**src/rtl/credit_receiver_fifo.sv**
```systemverilog
// Receive end of a credit-based link: DEPTH-entry buffer, multi-bit credit counter,
// one credit returned per cycle. Optional sticky overflow_err via CREDIT_RECEIVER_OVERFLOW_CHECK_EN.
module credit_receiver_fifo #(
  parameter int WIDTH = 8,
  parameter int DEPTH = 4,
  parameter int CW    = $clog2(DEPTH + 1)
) (
  input  logic             clk,
  input  logic             rst,
  input  logic             push_sender_in_reset,
  output logic             push_receiver_in_reset,
  input  logic             push_credit_stall,
  output logic             push_credit,
  input  logic             push_valid,
  input  logic [WIDTH-1:0] push_data,
  input  logic             pop_ready,
  output logic             pop_valid,
  output logic [WIDTH-1:0] pop_data,
  input  logic [CW-1:0]    credit_initial,
  input  logic [CW-1:0]    credit_withhold,
  output logic [CW-1:0]    credit_count,
  output logic             credit_available
`ifdef CREDIT_RECEIVER_OVERFLOW_CHECK_EN
  ,
  output logic             overflow_err
`endif
);

  localparam int PW = (DEPTH > 1) ? $clog2(DEPTH) : 1;
  localparam logic [PW-1:0] LAST_PTR = PW'(DEPTH - 1);
  localparam logic [CW-1:0] DEPTH_C  = CW'(DEPTH);

  logic [WIDTH-1:0] mem [DEPTH];
  logic [PW-1:0]    rd_ptr;
  logic [PW-1:0]    wr_ptr;
  logic [CW-1:0]    occupancy;

  logic lrst;
  logic wr_en;
  logic deq;
  logic buf_full;
  logic buf_empty;

  // Handshake: a beat moves on pop_valid & pop_ready; push_valid has no
  // back-pressure, the sender may only assert it while holding a credit.
  assign lrst                   = rst | push_sender_in_reset;
  assign push_receiver_in_reset = rst;

  assign buf_full  = (occupancy == DEPTH_C);
  assign buf_empty = (occupancy == '0);

  assign credit_available = (credit_count > credit_withhold);
  assign push_credit      = credit_available & ~push_credit_stall & ~lrst;

  assign pop_valid = ~buf_empty & ~lrst;
  assign pop_data  = mem[rd_ptr];

  // Write is judged against registered occupancy, so a same-cycle dequeue
  // on a full buffer does not make room for it.
  assign wr_en = push_valid & ~lrst & ~buf_full;
  assign deq   = pop_valid & pop_ready;

  function automatic logic [PW-1:0] ptr_inc(input logic [PW-1:0] p);
    return (p == LAST_PTR) ? '0 : p + PW'(1);
  endfunction

  always_ff @(posedge clk) begin
    if (wr_en) begin
      mem[wr_ptr] <= push_data;
    end
  end

  always_ff @(posedge clk) begin
    if (lrst) begin
      rd_ptr    <= '0;
      wr_ptr    <= '0;
      occupancy <= '0;
    end else begin
      if (wr_en) begin
        wr_ptr <= ptr_inc(wr_ptr);
      end
      if (deq) begin
        rd_ptr <= ptr_inc(rd_ptr);
      end
      if (wr_en && !deq) begin
        occupancy <= occupancy + CW'(1);
      end else if (deq && !wr_en) begin
        occupancy <= occupancy - CW'(1);
      end
    end
  end

  // Dequeue returns a credit to the pool, push_credit hands one out; both
  // together cancel. Clamped to 0..DEPTH.
  always_ff @(posedge clk) begin
    if (lrst) begin
      credit_count <= credit_initial;
    end else if (deq && !push_credit) begin
      if (credit_count != DEPTH_C) begin
        credit_count <= credit_count + CW'(1);
      end
    end else if (push_credit && !deq) begin
      if (credit_count != '0) begin
        credit_count <= credit_count - CW'(1);
      end
    end
  end

`ifdef CREDIT_RECEIVER_OVERFLOW_CHECK_EN
  always_ff @(posedge clk) begin
    if (lrst) begin
      overflow_err <= 1'b0;
    end else if ((push_valid && buf_full) ||
                 (deq && !push_credit && (credit_count == DEPTH_C))) begin
      overflow_err <= 1'b1;
    end
  end
`endif

endmodule

```
**config.mk**
```make
export PLATFORM = ihp-sg13g2
export DESIGN_NAME = credit_receiver_fifo
export DESIGN_NICKNAME = d
export VERILOG_FILES = /design/src/rtl/credit_receiver_fifo.sv
export SDC_FILE = /design/constraint.sdc
export NUM_CORES = 1
export LEC_CHECK = 0
export BUFFER_PORTS_ARGS = -buffer_cell sg13g2_buf_2
export CAP_MARGIN = 5
export CORE_ASPECT_RATIO = 0.6
export CORE_MARGIN = 25
export CORE_UTILIZATION = 52
export CTS_CLUSTER_DIAMETER = 150
export DETAILED_ROUTE_END_ITERATION = 10
export PLACE_DENSITY_LB_ADDON = 0.25
export SLEW_MARGIN = 20
export SYNTH_ARGS = -nofsm -noshare
export SYNTH_HDL_FRONTEND = slang
export SYNTH_SLANG_ARGS = --single-unit
```
**constraint.sdc**
```tcl
create_clock -name clk -period 2.88 [get_ports clk]
set_clock_uncertainty 0.15 [all_clocks]
set_input_delay 0.288 -clock clk [delete_from_list [all_inputs] [get_ports clk]]
set_output_delay 0.288 -clock clk [all_outputs]
set_load 0.01 [all_outputs]
```
Word-level counts from Yosys, hierarchy flattened. Memory sizes are Yosys's and may differ from the RTL's. A register that Yosys moved wholly into a read port is not among the register bits. Cells that the tools add are included.

Add/sub/neg operators: 6. Reductions and logical operators: 13. Equality and inequality tests: 5. Muxes and demuxes: 13. Order comparisons: 1. Bitwise logic cells: 11.

Operator list (number): $mux 3 (7); $reduce_bool 3->1 (3); $mux 2 (4); $add 3x1->3 const B (2); $and 1x1->1 (6); $sub 3x1->3 const B (2); $add 2x1->2 const B (2); $eq 2x2->1 const B (2); $logic_and 1x1->1 (4); $not 1->1 (4); $eq 3x3->1 const B (1); $gt 3x3->1 (1); $logic_not 1->1 (3); $logic_not 3->1 (1); $ne 3x2->1 const B (1); $ne 3x3->1 const B (1); $reduce_and 3->1 (1); $mux 1 (2); $reduce_bool 2->1 (1); $or 1x1->1 (1).

Input port bits: 20. Output and inout port bits: 15. Register bits after elaboration: 10. Memories: 1. Word-level logic and storage cells: 54. RAM bits: 32.

Memory list: mem (words 4, width 8, read ports 1, clocked after memory_dff 1, wr ports 1, line 33) `logic [WIDTH-1:0] mem [DEPTH];`.

Longest topological paths before layout. Gate-level depths: netlist of the first run.

Depth in word-level cells: 9. Gate-level depth with buffers: 7. Gate-level depth less buffers: 6.

Worst setup path before layout of the first run. Ideal clock, no wire load.

Path type: input port to flip-flop. Start: input rst. End: memory mem[0][0]. Cell stages on the path: 4. Slack: 1.546 ns. Arrival time: 1.063 ns. Library setup time: 0.122 ns. Data required time: 2.608 ns. Buffers on the path: 0. Cells stage by stage: nor2_2 nand3_1 nor3_2 mux2_1.

Longest elaborated chain between the ends: 6.

Ends and longest elaborated chain: from (decl) (line 9) `input logic rst,`; $or 1x1->1 (line 46) `assign lrst = rst | push_sender_in_reset;`; $not 1->1 (line 60) `assign wr_en = push_valid & ~lrst & ~buf_full;`; $and 1x1->1 (2 in a row) (line 60); $mux 1 (line 68) `if (wr_en) begin`; $mux 1 (implied by the code) (line 69) `mem[wr_ptr] <= push_data;`; to (decl) (line 33).

No other way between the ends.

Final worst setup path of the first run.
Start: register credit_count[0]. End: output push_credit.

Longest elaborated chain between the ends: 3.

Ends and longest elaborated chain: from (decl) (line 21) `output logic [CW-1:0] credit_count,`; from (signal assigned) (line 97) `credit_count <= credit_initial;`; from (signal assigned) (line 100) `credit_count <= credit_count + CW'(1);`; from (signal assigned) (line 104) `credit_count <= credit_count - CW'(1);`; $gt 3x3->1 (line 52) `assign credit_available = (credit_count > credit_withhold);`; $and 1x1->1 (2 in a row) (line 53) `assign push_credit = credit_available & ~push_credit_stall & ~lrst;`; to (decl) (line 13) `output logic push_credit,`.

No other way between the ends.

==> results by group, run 1 <==
Global routing
  – GR Util All Layers: 0.0493
  – Antenna violations before repair: 0
  – First-pass GRT wire length: 10400 um
  – Largest net degree at the start of global routing: 9
  – GRT overflow: 0
  – Vias in the first global route: 1658

STA
  – Worst-margin pin slew: 0.398 ns
  – Final setup vio count: 0
  – Max-fanout violation count: 0
  – Final min period: 1.65 ns
  – Tcrit/Tclk final: 0.573
  – Unrepaired setup endpoints after global routing: false
  – Setup TNS: 0 ns
  – Fin. Hold Viols: 0
  – Slew margin rel.: 0.841
  – F_max: 605 MHz
  – Max Slew Vio Count: 0

Floorplan
  – Starting density of the core: 0.554
  – # Taps: 0
  – # IOs: 35
  – Cell Rows: 17
  – Core area: 7220 um^2
  – Die H: 118 um
  – Die Wd: 163 um
  – Die ar.: 19200 um^2

Setup path
  – Crit path max fanout: 8
  – Crit end category: output port
  – CP max stage cell: dfrbpq_1
  – Worst Path Arrival: 1.21 ns
  – Crit Path Class: reg -> out
  – Crit-path cells: nor2b_1, a221oi_1, or2_1, nor2_1, buf_2
  – Top Family by Delay on Critical Path: simple AND/OR/NAND/NOR gates
  – Critical Path RT: 2.44 ns
  – Worst path max stage delay: 0.27 ns
  – Buf/Inv on CP: 1
  – Startpoint types: register

Cells and area
  – Most frequent cells in the layout: dfrbpq_1, tiehi, mux2_1, buf_2, nor2_1
  – Final Net Count: 290
  – Fillers: 345
  – Layout area overhead: 19.0%
  – Post-Layout Cell Count: 272
  – ANT cells: 0
  – Fraction of layout cells with a size suffix above 1: 0.176

Clock network
  – Post-cts hold buffer count: 0
  – Clock buffer depth: 2
  – Clk root buf: buf_4
  – Post-CTS sizing: 0
  – Worst-Skew Late Latency: 0.23 ns
  – Total CTS buffers: 9
  – Setup Fix Bufs, Post-CTS: 0
  – Sink Count: 44
  – Clock H-tree levels: 3
  – CTS tree: built
  – Reg clk slew, reported paths: 0.05 ns

Place
  – Post-Place Cells: 259
  – Detailed Place HPWL: 5010 um
  – GP Congestion: 0.499
  – # port buffers: 34

Drt
  – Post-DRT Antenna Nets: 0
  – Metal3 wire length: 3510 um
  – Drt total wl: 6380 um
  – 1st-pass router iterations: 4
  – Drt drc: 0
  – Via/cell ratio: 5.38
  – Via count: 1464
  – Wire length on Metal4: 33 um
  – Initial DRC count: 60
  – Drt wl/cell: 23.4 um
  – Length of routed wiring on Metal2: 2840 um

Power and ir drop
  – Cell Pwr Density: 272 nW/um^2
  – Switching share of power: 0.168
  – Combinational power share: 0.117
  – Maximum VDD drop: 1.48 mV
  – LEAKAGE: 180 nW
  – Part of the power in registers: 0.689
  – Int Power: 1.08 mW
  – Switching pwr: 0.217 mW
  – Clock share of power: 0.194

Yosys
  – Register bit total from synthesis: 44
  – Syn Area/Cell: 21.8 um^2
  – Post-synthesis instance total: 183
  – Post-synth cell types: 31
  – Synthesized area: 4000 um^2
  – YS warnings: 1
  – Top FF cell, synth: dfrbpq_1
  – Seq/Total Area, Yosys: 0.539

Run
  – Max-cap violations: 0

Worst hold path
  – Worst Hold Class: in -> reg

Outcome
  – Outcome: finished, final reports clean
==> state kept, by name, indices dropped and copies added (netlist names), named ones only <==
register	count
mem	32
credit_count	3
occupancy	3
rd_ptr	2
wr_ptr	2
==> final cells by class <==
class	count	area (um^2)	share of cell area
clock buffers	9	131	0.0275
clock inverters	4	21.8	0.00458
inverters	4	21.8	0.00458
multi-input cells	127	1760	0.369
flip-flops and latches	44	2160	0.453
tie cells	44	319	0.0671
repair buffers	40	352	0.0740
==> layer usage <==
metal	up-vias	track usage	part of all wire
Metal4	0	0	0.0052
Metal1	823	-	-
Metal5	-	0	0
Metal3	7	0.0980	0.55
Metal2	634	0.0987	0.44
==> Yosys cell counts, drive strengths merged, types with 2 or more instances <==
library cell | number | share of area
xnor2 | 4 | 0.015
nand2b | 3 | 0.0068
or2 | 4 | 0.0095
and3 | 3 | 0.0095
a21oi | 9 | 0.020
buf | 7 | 0.014
mux4 | 8 | 0.076
o21ai | 6 | 0.014
nor2 | 17 | 0.032
nor2b | 4 | 0.0091
dfrbpq | 44 | 0.54
a21o | 3 | 0.0095
nand3 | 4 | 0.0091
xor2 | 2 | 0.0073
and2 | 6 | 0.014
mux2 | 36 | 0.16
inv | 4 | 0.0054
nand2 | 9 | 0.018
nor3 | 3 | 0.0086
==> worst register-to-register path, stage delays in order (launching register included) <==
cell and delay (ns):
dfrbpq_1 0.27, nor2b_1 0.12, a221oi_1 0.26, or2_1 0.20, mux2_1 0.20, a21o_1 0.12, mux2_1 0.10
==> cell families (layout without fill, tap and decap cells) <==
kind of cell           Yosys count  in the layout  synth area share
XOR/XNOR                         6              6            0.0218
AO/OA/AOI/OAI                   20             20            0.0499
other                            1             44           0.00182
buffers and inverters           11             57            0.0195
flip-flops                      44             44             0.539
AND/OR/NAND/NOR                 57             57             0.128
multiplexers                    44             44             0.240
==> power groups by stage <==
stage	Clock [mW]	Sequential (mW)	Combinational, mW
2_1_floorplan	0	0.903	0.0941
3_3_place_gp	0	0.904	0.151
3_5_place_dp	0	0.904	0.152
4_1_cts	0.256	0.894	0.153
5_1_grt	0.279	0.897	0.168
6_report	0.251	0.893	0.152
==> worst paths after layout <==
path | slack (ns) | startpoint | to | cells past startpoint
worst max-delay path | 1.23 | credit_count[0] | push_credit | 5
worst max register to register | 1.35 | credit_count[0] | credit_count[0] | 6
worst min-delay path | 0.12 | push_data[4] | mem[0][4] | 2
worst min register to register | 0.17 | mem[0][3] | mem[0][3] | 1
==> through the flow <==
stage                     cell area [um^2]   util  power (mW)  hold WS [ns]  setup slack (ns)
after floorplan                       4310      -       0.997         0.149              1.55
after global placement                4600  0.638        1.05         0.158              1.37
after detailed placement              4600  0.638        1.06         0.160              1.35
after CTS                             4760  0.659        1.30         0.108              1.24
after global routing                  4760  0.659        1.34         0.101              1.12
final                                 4760  0.659        1.30         0.118              1.23
(Power assumes the default switching activity.)
==> run 2: changes to the inputs <==
ABC_AREA = 1   (was unset)
clock period = 1.6 ns   (was 2.88 ns; I/O delays follow)
==> run 2 against run 1 <==
  * Global-route usage is 0.48 points higher
  * Register-to-register slack lost 1.2 ns
  * Sequential power rose by 80%
  * Synthesized area grew 0.18%
  * Largest power group unchanged
  * First-iteration DRC count rose by 60%
  * Clock power up 84%
  * Synthesized cell count increased by 48%
  * Highest routed layer unchanged
==> results by group, run 2 <==
Setup path
  – Worst path max stage delay: 0.37 ns
  – Crit-path cells: dlygate4sd3_1, nor2_2, inv_2, buf_1, buf_1, buf_1, buf_1, buf_1, buf_1, buf_1, buf_1, buf_1, buf_1, buf_1, buf_1, a21oi_1
  – Reg-to-reg startpoint: occupancy[1]
  – Crit Path Class: in -> reg
  – Top Family by Delay on Critical Path: buffers and inverters
  – Startpoint types: input pin
  – Worst Path Arrival: 1.56 ns
  – Critical Path RT: 1.56 ns
  – CP startpoint: push_sender_in_reset
  – Buf/Inv on CP: 14
  – CP most frequent cell: buf_1
  – Crit path max fanout: 4
  – CP max stage cell: dlygate4sd3_1
  – Crit end category: register

Clock network
  – CTS tree: built
  – Clock H-tree levels: 3
  – Sink Count: 44
  – Clock buffer depth: 2
  – Clk root buf: buf_4
  – Worst-Skew Late Latency: 0.23 ns
  – Reg clk slew, reported paths: 0.05 ns
  – Total CTS buffers: 9

STA
  – F_max: 625 MHz
  – Max-fanout violation count: 0
  – Setup TNS: 0 ns
  – Max Slew Vio Count: 0
  – Worst-margin pin slew: 0.216 ns
  – Setup ws final: 0.000349 ns
  – Final min period: 1.60 ns
  – Final setup vio count: 0
  – Slew margin rel.: 0.914
  – Fin. Hold Viols: 0
  – Tcrit/Tclk final: 1.00

Cells and area
  – Max FFs per register: 32
  – Fillers: 362
  – Layout area overhead: 27.5%
  – ANT cells: 0
  – Final Net Count: 416
  – Most frequent cells in the layout: nand2_1, dfrbpq_1, tiehi, buf_1, buf_2
  – Largest regs: mem x32, credit_count x3, occupancy x3
  – Commonest non-fill, non-tap cell in the layout: nand2_1
  – Fin util: 0.704
  – Fraction of layout cells with a size suffix above 1: 0.153
  – Most flops, register: mem

Place
  – # port buffers: 34
  – Place WS: 0.168 ns
  – GP Congestion: 0.480
  – Detailed Place HPWL: 5690 um

Drt
  – Via/cell ratio: 5.16
  – 1st-pass router iterations: 4
  – Drt wl/cell: 19.4 um
  – Highest routed layer: Metal4
  – Metal3 wire length: 3410 um
  – Length of routed wiring on Metal2: 4220 um
  – Wire length on Metal4: 102 um
  – Via count: 2054
  – Post-DRT Antenna Nets: 0
  – Drt drc: 0
  – Drt total wl: 7740 um
  – Initial DRC count: 96

Power and ir drop
  – Cell Pwr Density: 458 nW/um^2
  – Maximum VDD drop: 4.39 mV
  – LEAKAGE: 156 nW

Yosys
  – YS warnings: 1
  – Syn Area/Cell: 14.8 um^2
  – Post-synthesis instance total: 271
  – Most frequent cells after synthesis: nand2_1, dfrbpq_1, a21oi_1, o21ai_1, inv_1
  – Synth top area share: 0.538
  – Area leader, netlist: dfrbpq_1
  – Most common cell in the netlist: nand2_1
  – Top FF cell, synth: dfrbpq_1
  – Top post-synthesis cells by area: dfrbpq_1, nand2_1, a21oi_1, o21ai_1, nor2_1
  – Synthesized area: 4000 um^2
  – Register bit total from synthesis: 44
  – Seq/Total Area, Yosys: 0.538
  – Post-synth cell types: 22

Floorplan
  – # IOs: 35
  – # Taps: 0
  – Core area: 7250 um^2
  – Die Wd: 163 um
  – Cell Rows: 17
  – Starting density of the core: 0.552
  – Die ar.: 19300 um^2
  – Die H: 118 um

Worst hold path
  – Critical hold path startpoint: push_data[1]
  – Worst Hold Class: in -> reg

Global routing
  – Largest net degree at the start of global routing: 9
  – GR Util All Layers: 0.0541
  – GRT overflow: 0
  – Vias in the first global route: 2033
  – First-pass GRT wire length: 11800 um
  – Antenna violations before repair: 0

Outcome
  – Outcome: finished, final reports clean

Run
  – Max-cap violations: 0
run 2: cell count changes after synthesis, moves of 4 or more:
cell,delta
nand2_2,+4
a22oi_1,+7
nor2_1,+7
mux4_1,-8
mux2_1,-36
o21ai_1,+21
a21oi_1,+27
buf_1,+6
inv_1,+21
and2_1,-5
nand2_1,+58
run 2: final cells by class:
type | instances | area [um^2] | share of cell area
Clock buffer | 9 | 131 | 0.0256
Timing Repair Buffer | 81 | 686 | 0.134
Sequential cell | 44 | 2160 | 0.422
Multi-Input combinational cell | 189 | 1640 | 0.321
Inverter | 27 | 154 | 0.0302
Clock inverter | 4 | 21.8 | 0.00427
Tie cell | 44 | 319 | 0.0626
run 2: repair_timing:
| item | in CTS | in global routing |
|---|---|---|
| gates resized for setup | 0 | 6 |
| endpoints found under the setup margin | 0 | 4 |
| hold buffers | 3 | 0 |
| hold endpoints to repair | 3 | 0 |
| setup buffers | 0 | 30 |
run 2: worst paths after layout:
check / endpoint / slack (ns) / cells after the start
max: occupancy[1] / 0.0003 / 16
min: mem[3][1] / 0.009 / 3
max reg2reg: occupancy[1] / 0.15 / 10
min reg2reg: mem[2][6] / 0.14 / 2
run 2: cells by family after synthesis:
group / Yosys count / synth area share
AND/OR/NAND/NOR: 112 / 0.218
AO/OA/AOI/OAI: 73 / 0.171
flip-flops: 44 / 0.538
buffers and inverters: 37 / 0.0566
XOR/XNOR: 4 / 0.0145
other: 1 / 0.00181
run 2: per-layer routing:
metal | track usage | vias to the layer above
Metal2 | 0.129 | 903
Metal4 | 0 | 0
Metal5 | 0 | -
Metal1 | - | 1120
Metal3 | 0.0916 | 31
run 2: per-stage QoR:
step	hold slack [ns]	power, mW	area [um^2]	cells
floorplan	0.118	1.77	4320	314
global placement	0.128	1.86	4670	353
detailed placement	0.133	1.87	4670	353
CTS	0.000153	2.33	4870	369
global route	0.00364	2.43	5100	398
finish	0.00854	2.34	5100	398
run 2: worst min-delay path, cell delays in order:
cell and delay (ns):
buf_2 0.06, inv_1 0.07, a21oi_1 0.07
run 2: report_power, final:
group	total (mW)	internal [mW]	switching, mW
clock	0.462	0.214	0.248
sequential	1.61	1.58	0.0328
combinational	0.263	0.118	0.145
total	2.34	1.91	0.426
==> run 3: changes to the inputs <==
CORE_UTILIZATION = 57   (was 52)
MAX_ROUTING_LAYER = Metal4   (was unset)
==> run 3 against run 2 <==
  * Clock power shrank 1%
  * Final cell count shrank 5.3%
  * Sequential power is essentially flat
  * Flip-flop and latch count is the same
  * Largest power group unchanged
  * Highest routed layer unchanged
  * Sequential share of layout area grew 1.3 points
  * Critical path depth shrank 2
==> results by group, run 3 (synthesis results as in run 2) <==
Outcome
  – Outcome: finished, final reports clean

Cells and area
  – Fillers: 309
  – Max FFs per register: 32
  – Post-Layout Cell Count: 377
  – Commonest non-fill, non-tap cell in the layout: nand2_1
  – Largest regs: mem x32, credit_count x3, occupancy x3
  – Final Net Count: 395
  – Fraction of layout cells with a size suffix above 1: 0.159
  – Most flops, register: mem
  – Most frequent cells in the layout: nand2_1, dfrbpq_1, tiehi, buf_2, a21oi_1
  – Layout area overhead: 23.6%
  – ANT cells: 0

STA
  – Tcrit/Tclk final: 0.951
  – Unrepaired setup endpoints after global routing: true
  – Slew margin rel.: 0.906
  – Fin. Hold Viols: 0
  – Worst-margin pin slew: 0.235 ns
  – Setup TNS: 0 ns
  – Max-fanout violation count: 0
  – F_max: 657 MHz
  – Final min period: 1.52 ns
  – Max Slew Vio Count: 0
  – Final setup vio count: 0

Floorplan
  – Starting density of the core: 0.616
  – Core area: 6500 um^2
  – # Taps: 0
  – # IOs: 35
  – Die ar.: 18200 um^2
  – Die Wd: 158 um
  – Die H: 115 um
  – Cell Rows: 16

Drt
  – Wire length on Metal4: 129 um
  – Via count: 1954
  – Metal3 wire length: 3230 um
  – 1st-pass router iterations: 4
  – Drt drc: 0
  – Post-DRT Antenna Nets: 0
  – Highest routed layer: Metal4
  – Length of routed wiring on Metal2: 3820 um
  – Initial DRC count: 74
  – Via/cell ratio: 5.18
  – Drt wl/cell: 19.1 um
  – Drt total wl: 7180 um

Clock network
  – Clk root buf: buf_4
  – Clock H-tree levels: 3
  – Worst-Skew Late Latency: 0.23 ns
  – Total CTS buffers: 9
  – CTS tree: built
  – Clock buffer depth: 2
  – Reg clk slew, reported paths: 0.04 ns
  – Sink Count: 44

Setup path
  – Worst path max stage delay: 0.36 ns
  – Crit Path Class: in -> reg
  – Critical Path RT: 1.56 ns
  – R2R Setup Slk: 0.17 ns
  – CP startpoint: push_sender_in_reset
  – Startpoint types: input pin
  – Crit path max fanout: 7
  – Crit end category: register
  – Reg2reg end: credit_count[0]
  – CP max stage cell: dlygate4sd3_1
  – Crit-path cells: dlygate4sd3_1, buf_2, nor2_2, inv_4, a21oi_2, nand2_2, inv_4, nand2_2, buf_2, o21ai_1, nand2_2, buf_1, nor2_1, a21oi_1
  – Reg2Reg Depth: 12
  – CP most frequent cell: nand2_2
  – Worst Path Arrival: 1.48 ns
  – Reg-to-reg startpoint: credit_count[2]

Worst hold path
  – Worst Hold Class: in -> reg
  – Hold path depth: 3
  – Min-Delay Endpoint: mem[2][4]
  – Critical hold path startpoint: push_data[4]

Place
  – # port buffers: 34
  – Detailed Place HPWL: 5590 um
  – GP Congestion: 0.565
  – Post-Place Cells: 353

Global routing
  – GRT overflow: 0
  – Largest net degree at the start of global routing: 9
  – GR Util All Layers: 0.0793
  – Vias in the first global route: 2049
  – Antenna violations before repair: 0
  – First-pass GRT wire length: 11500 um

Power and ir drop
  – Maximum VDD drop: 5.59 mV
  – Cell Pwr Density: 469 nW/um^2
  – LEAKAGE: 120 nW

Run
  – Max-cap violations: 0
[run 3: cell types whose count changed in the layout (fill, tap and decap cells not counted), sizes merged]
cell,delta
buf,-22
dlygate4sd3,+1
[run 3: routing by layer]
metal   vias to the layer above  GRT usage
Metal3                       21     0.0953
Metal2                      855      0.138
Metal1                     1078          -
Metal5                        -          -
Metal4                        0          0
[run 3: cell type report]
cell class,instances,area [um^2],share of cell area
multi-input combinational,189,1620,0.328
timing repair buffer,60,541,0.109
clock buffer,9,131,0.0264
clock inverter,4,21.8,0.00440
inverter,27,158,0.0319
sequential,44,2160,0.436
tie,44,319,0.0645
[run 3: where the power goes]
| part | switching [mW] | internal (mW) |
|---|---|---|
| logic | 0.138 | 0.112 |
| clock network | 0.242 | 0.214 |
| registers | 0.0335 | 1.58 |
| total | 0.413 | 1.90 |
[run 3: how the worst max path moves through the flow]
stage | end | slack (ns) | cells past startpoint
floorplan | credit_count[1] | 0.33 | 12
global placement | mem[0][2] | 0.20 | 7
detailed placement | credit_count[1] | 0.14 | 13
CTS | credit_count[1] | 0.03 | 14
global route | credit_count[0] | -0.004 | 12
finish | credit_count[0] | 0.08 | 14
[run 3: worst max-delay path, delay by kind of cell]
| family | cells | cell delay [ns] |
|---|---|---|
| buffers and inverters | 6 | 0.73 |
| AND/OR/NAND/NOR | 5 | 0.41 |
| AO/OA/AOI/OAI | 3 | 0.18 |
[run 3: timing repair]
action	4_1_cts	5_1_grt
setup buffers	0	7
endpoints found under the setup margin	0	4
gates resized for setup	0	7
hold buffers	3	1
hold endpoints to repair	2	3
[run 3: stage by stage]
| step | instance area, um^2 | util | hold slack [ns] | setup slack, ns | power (mW) |
|---|---|---|---|---|---|
| 3_5_place_dp | 4660 | 0.717 | 0.132 | 0.144 | 1.87 |
| 4_1_cts | 4860 | 0.748 | 0.00141 | 0.0285 | 2.32 |
| 2_1_floorplan | 4320 | - | 0.118 | 0.327 | 1.77 |
| 3_3_place_gp | 4660 | 0.717 | 0.128 | 0.201 | 1.86 |
| 6_report | 4950 | 0.761 | 0.00945 | 0.0781 | 2.32 |
| 5_1_grt | 4950 | 0.761 | 0.00171 | -0.00353 | 2.41 |
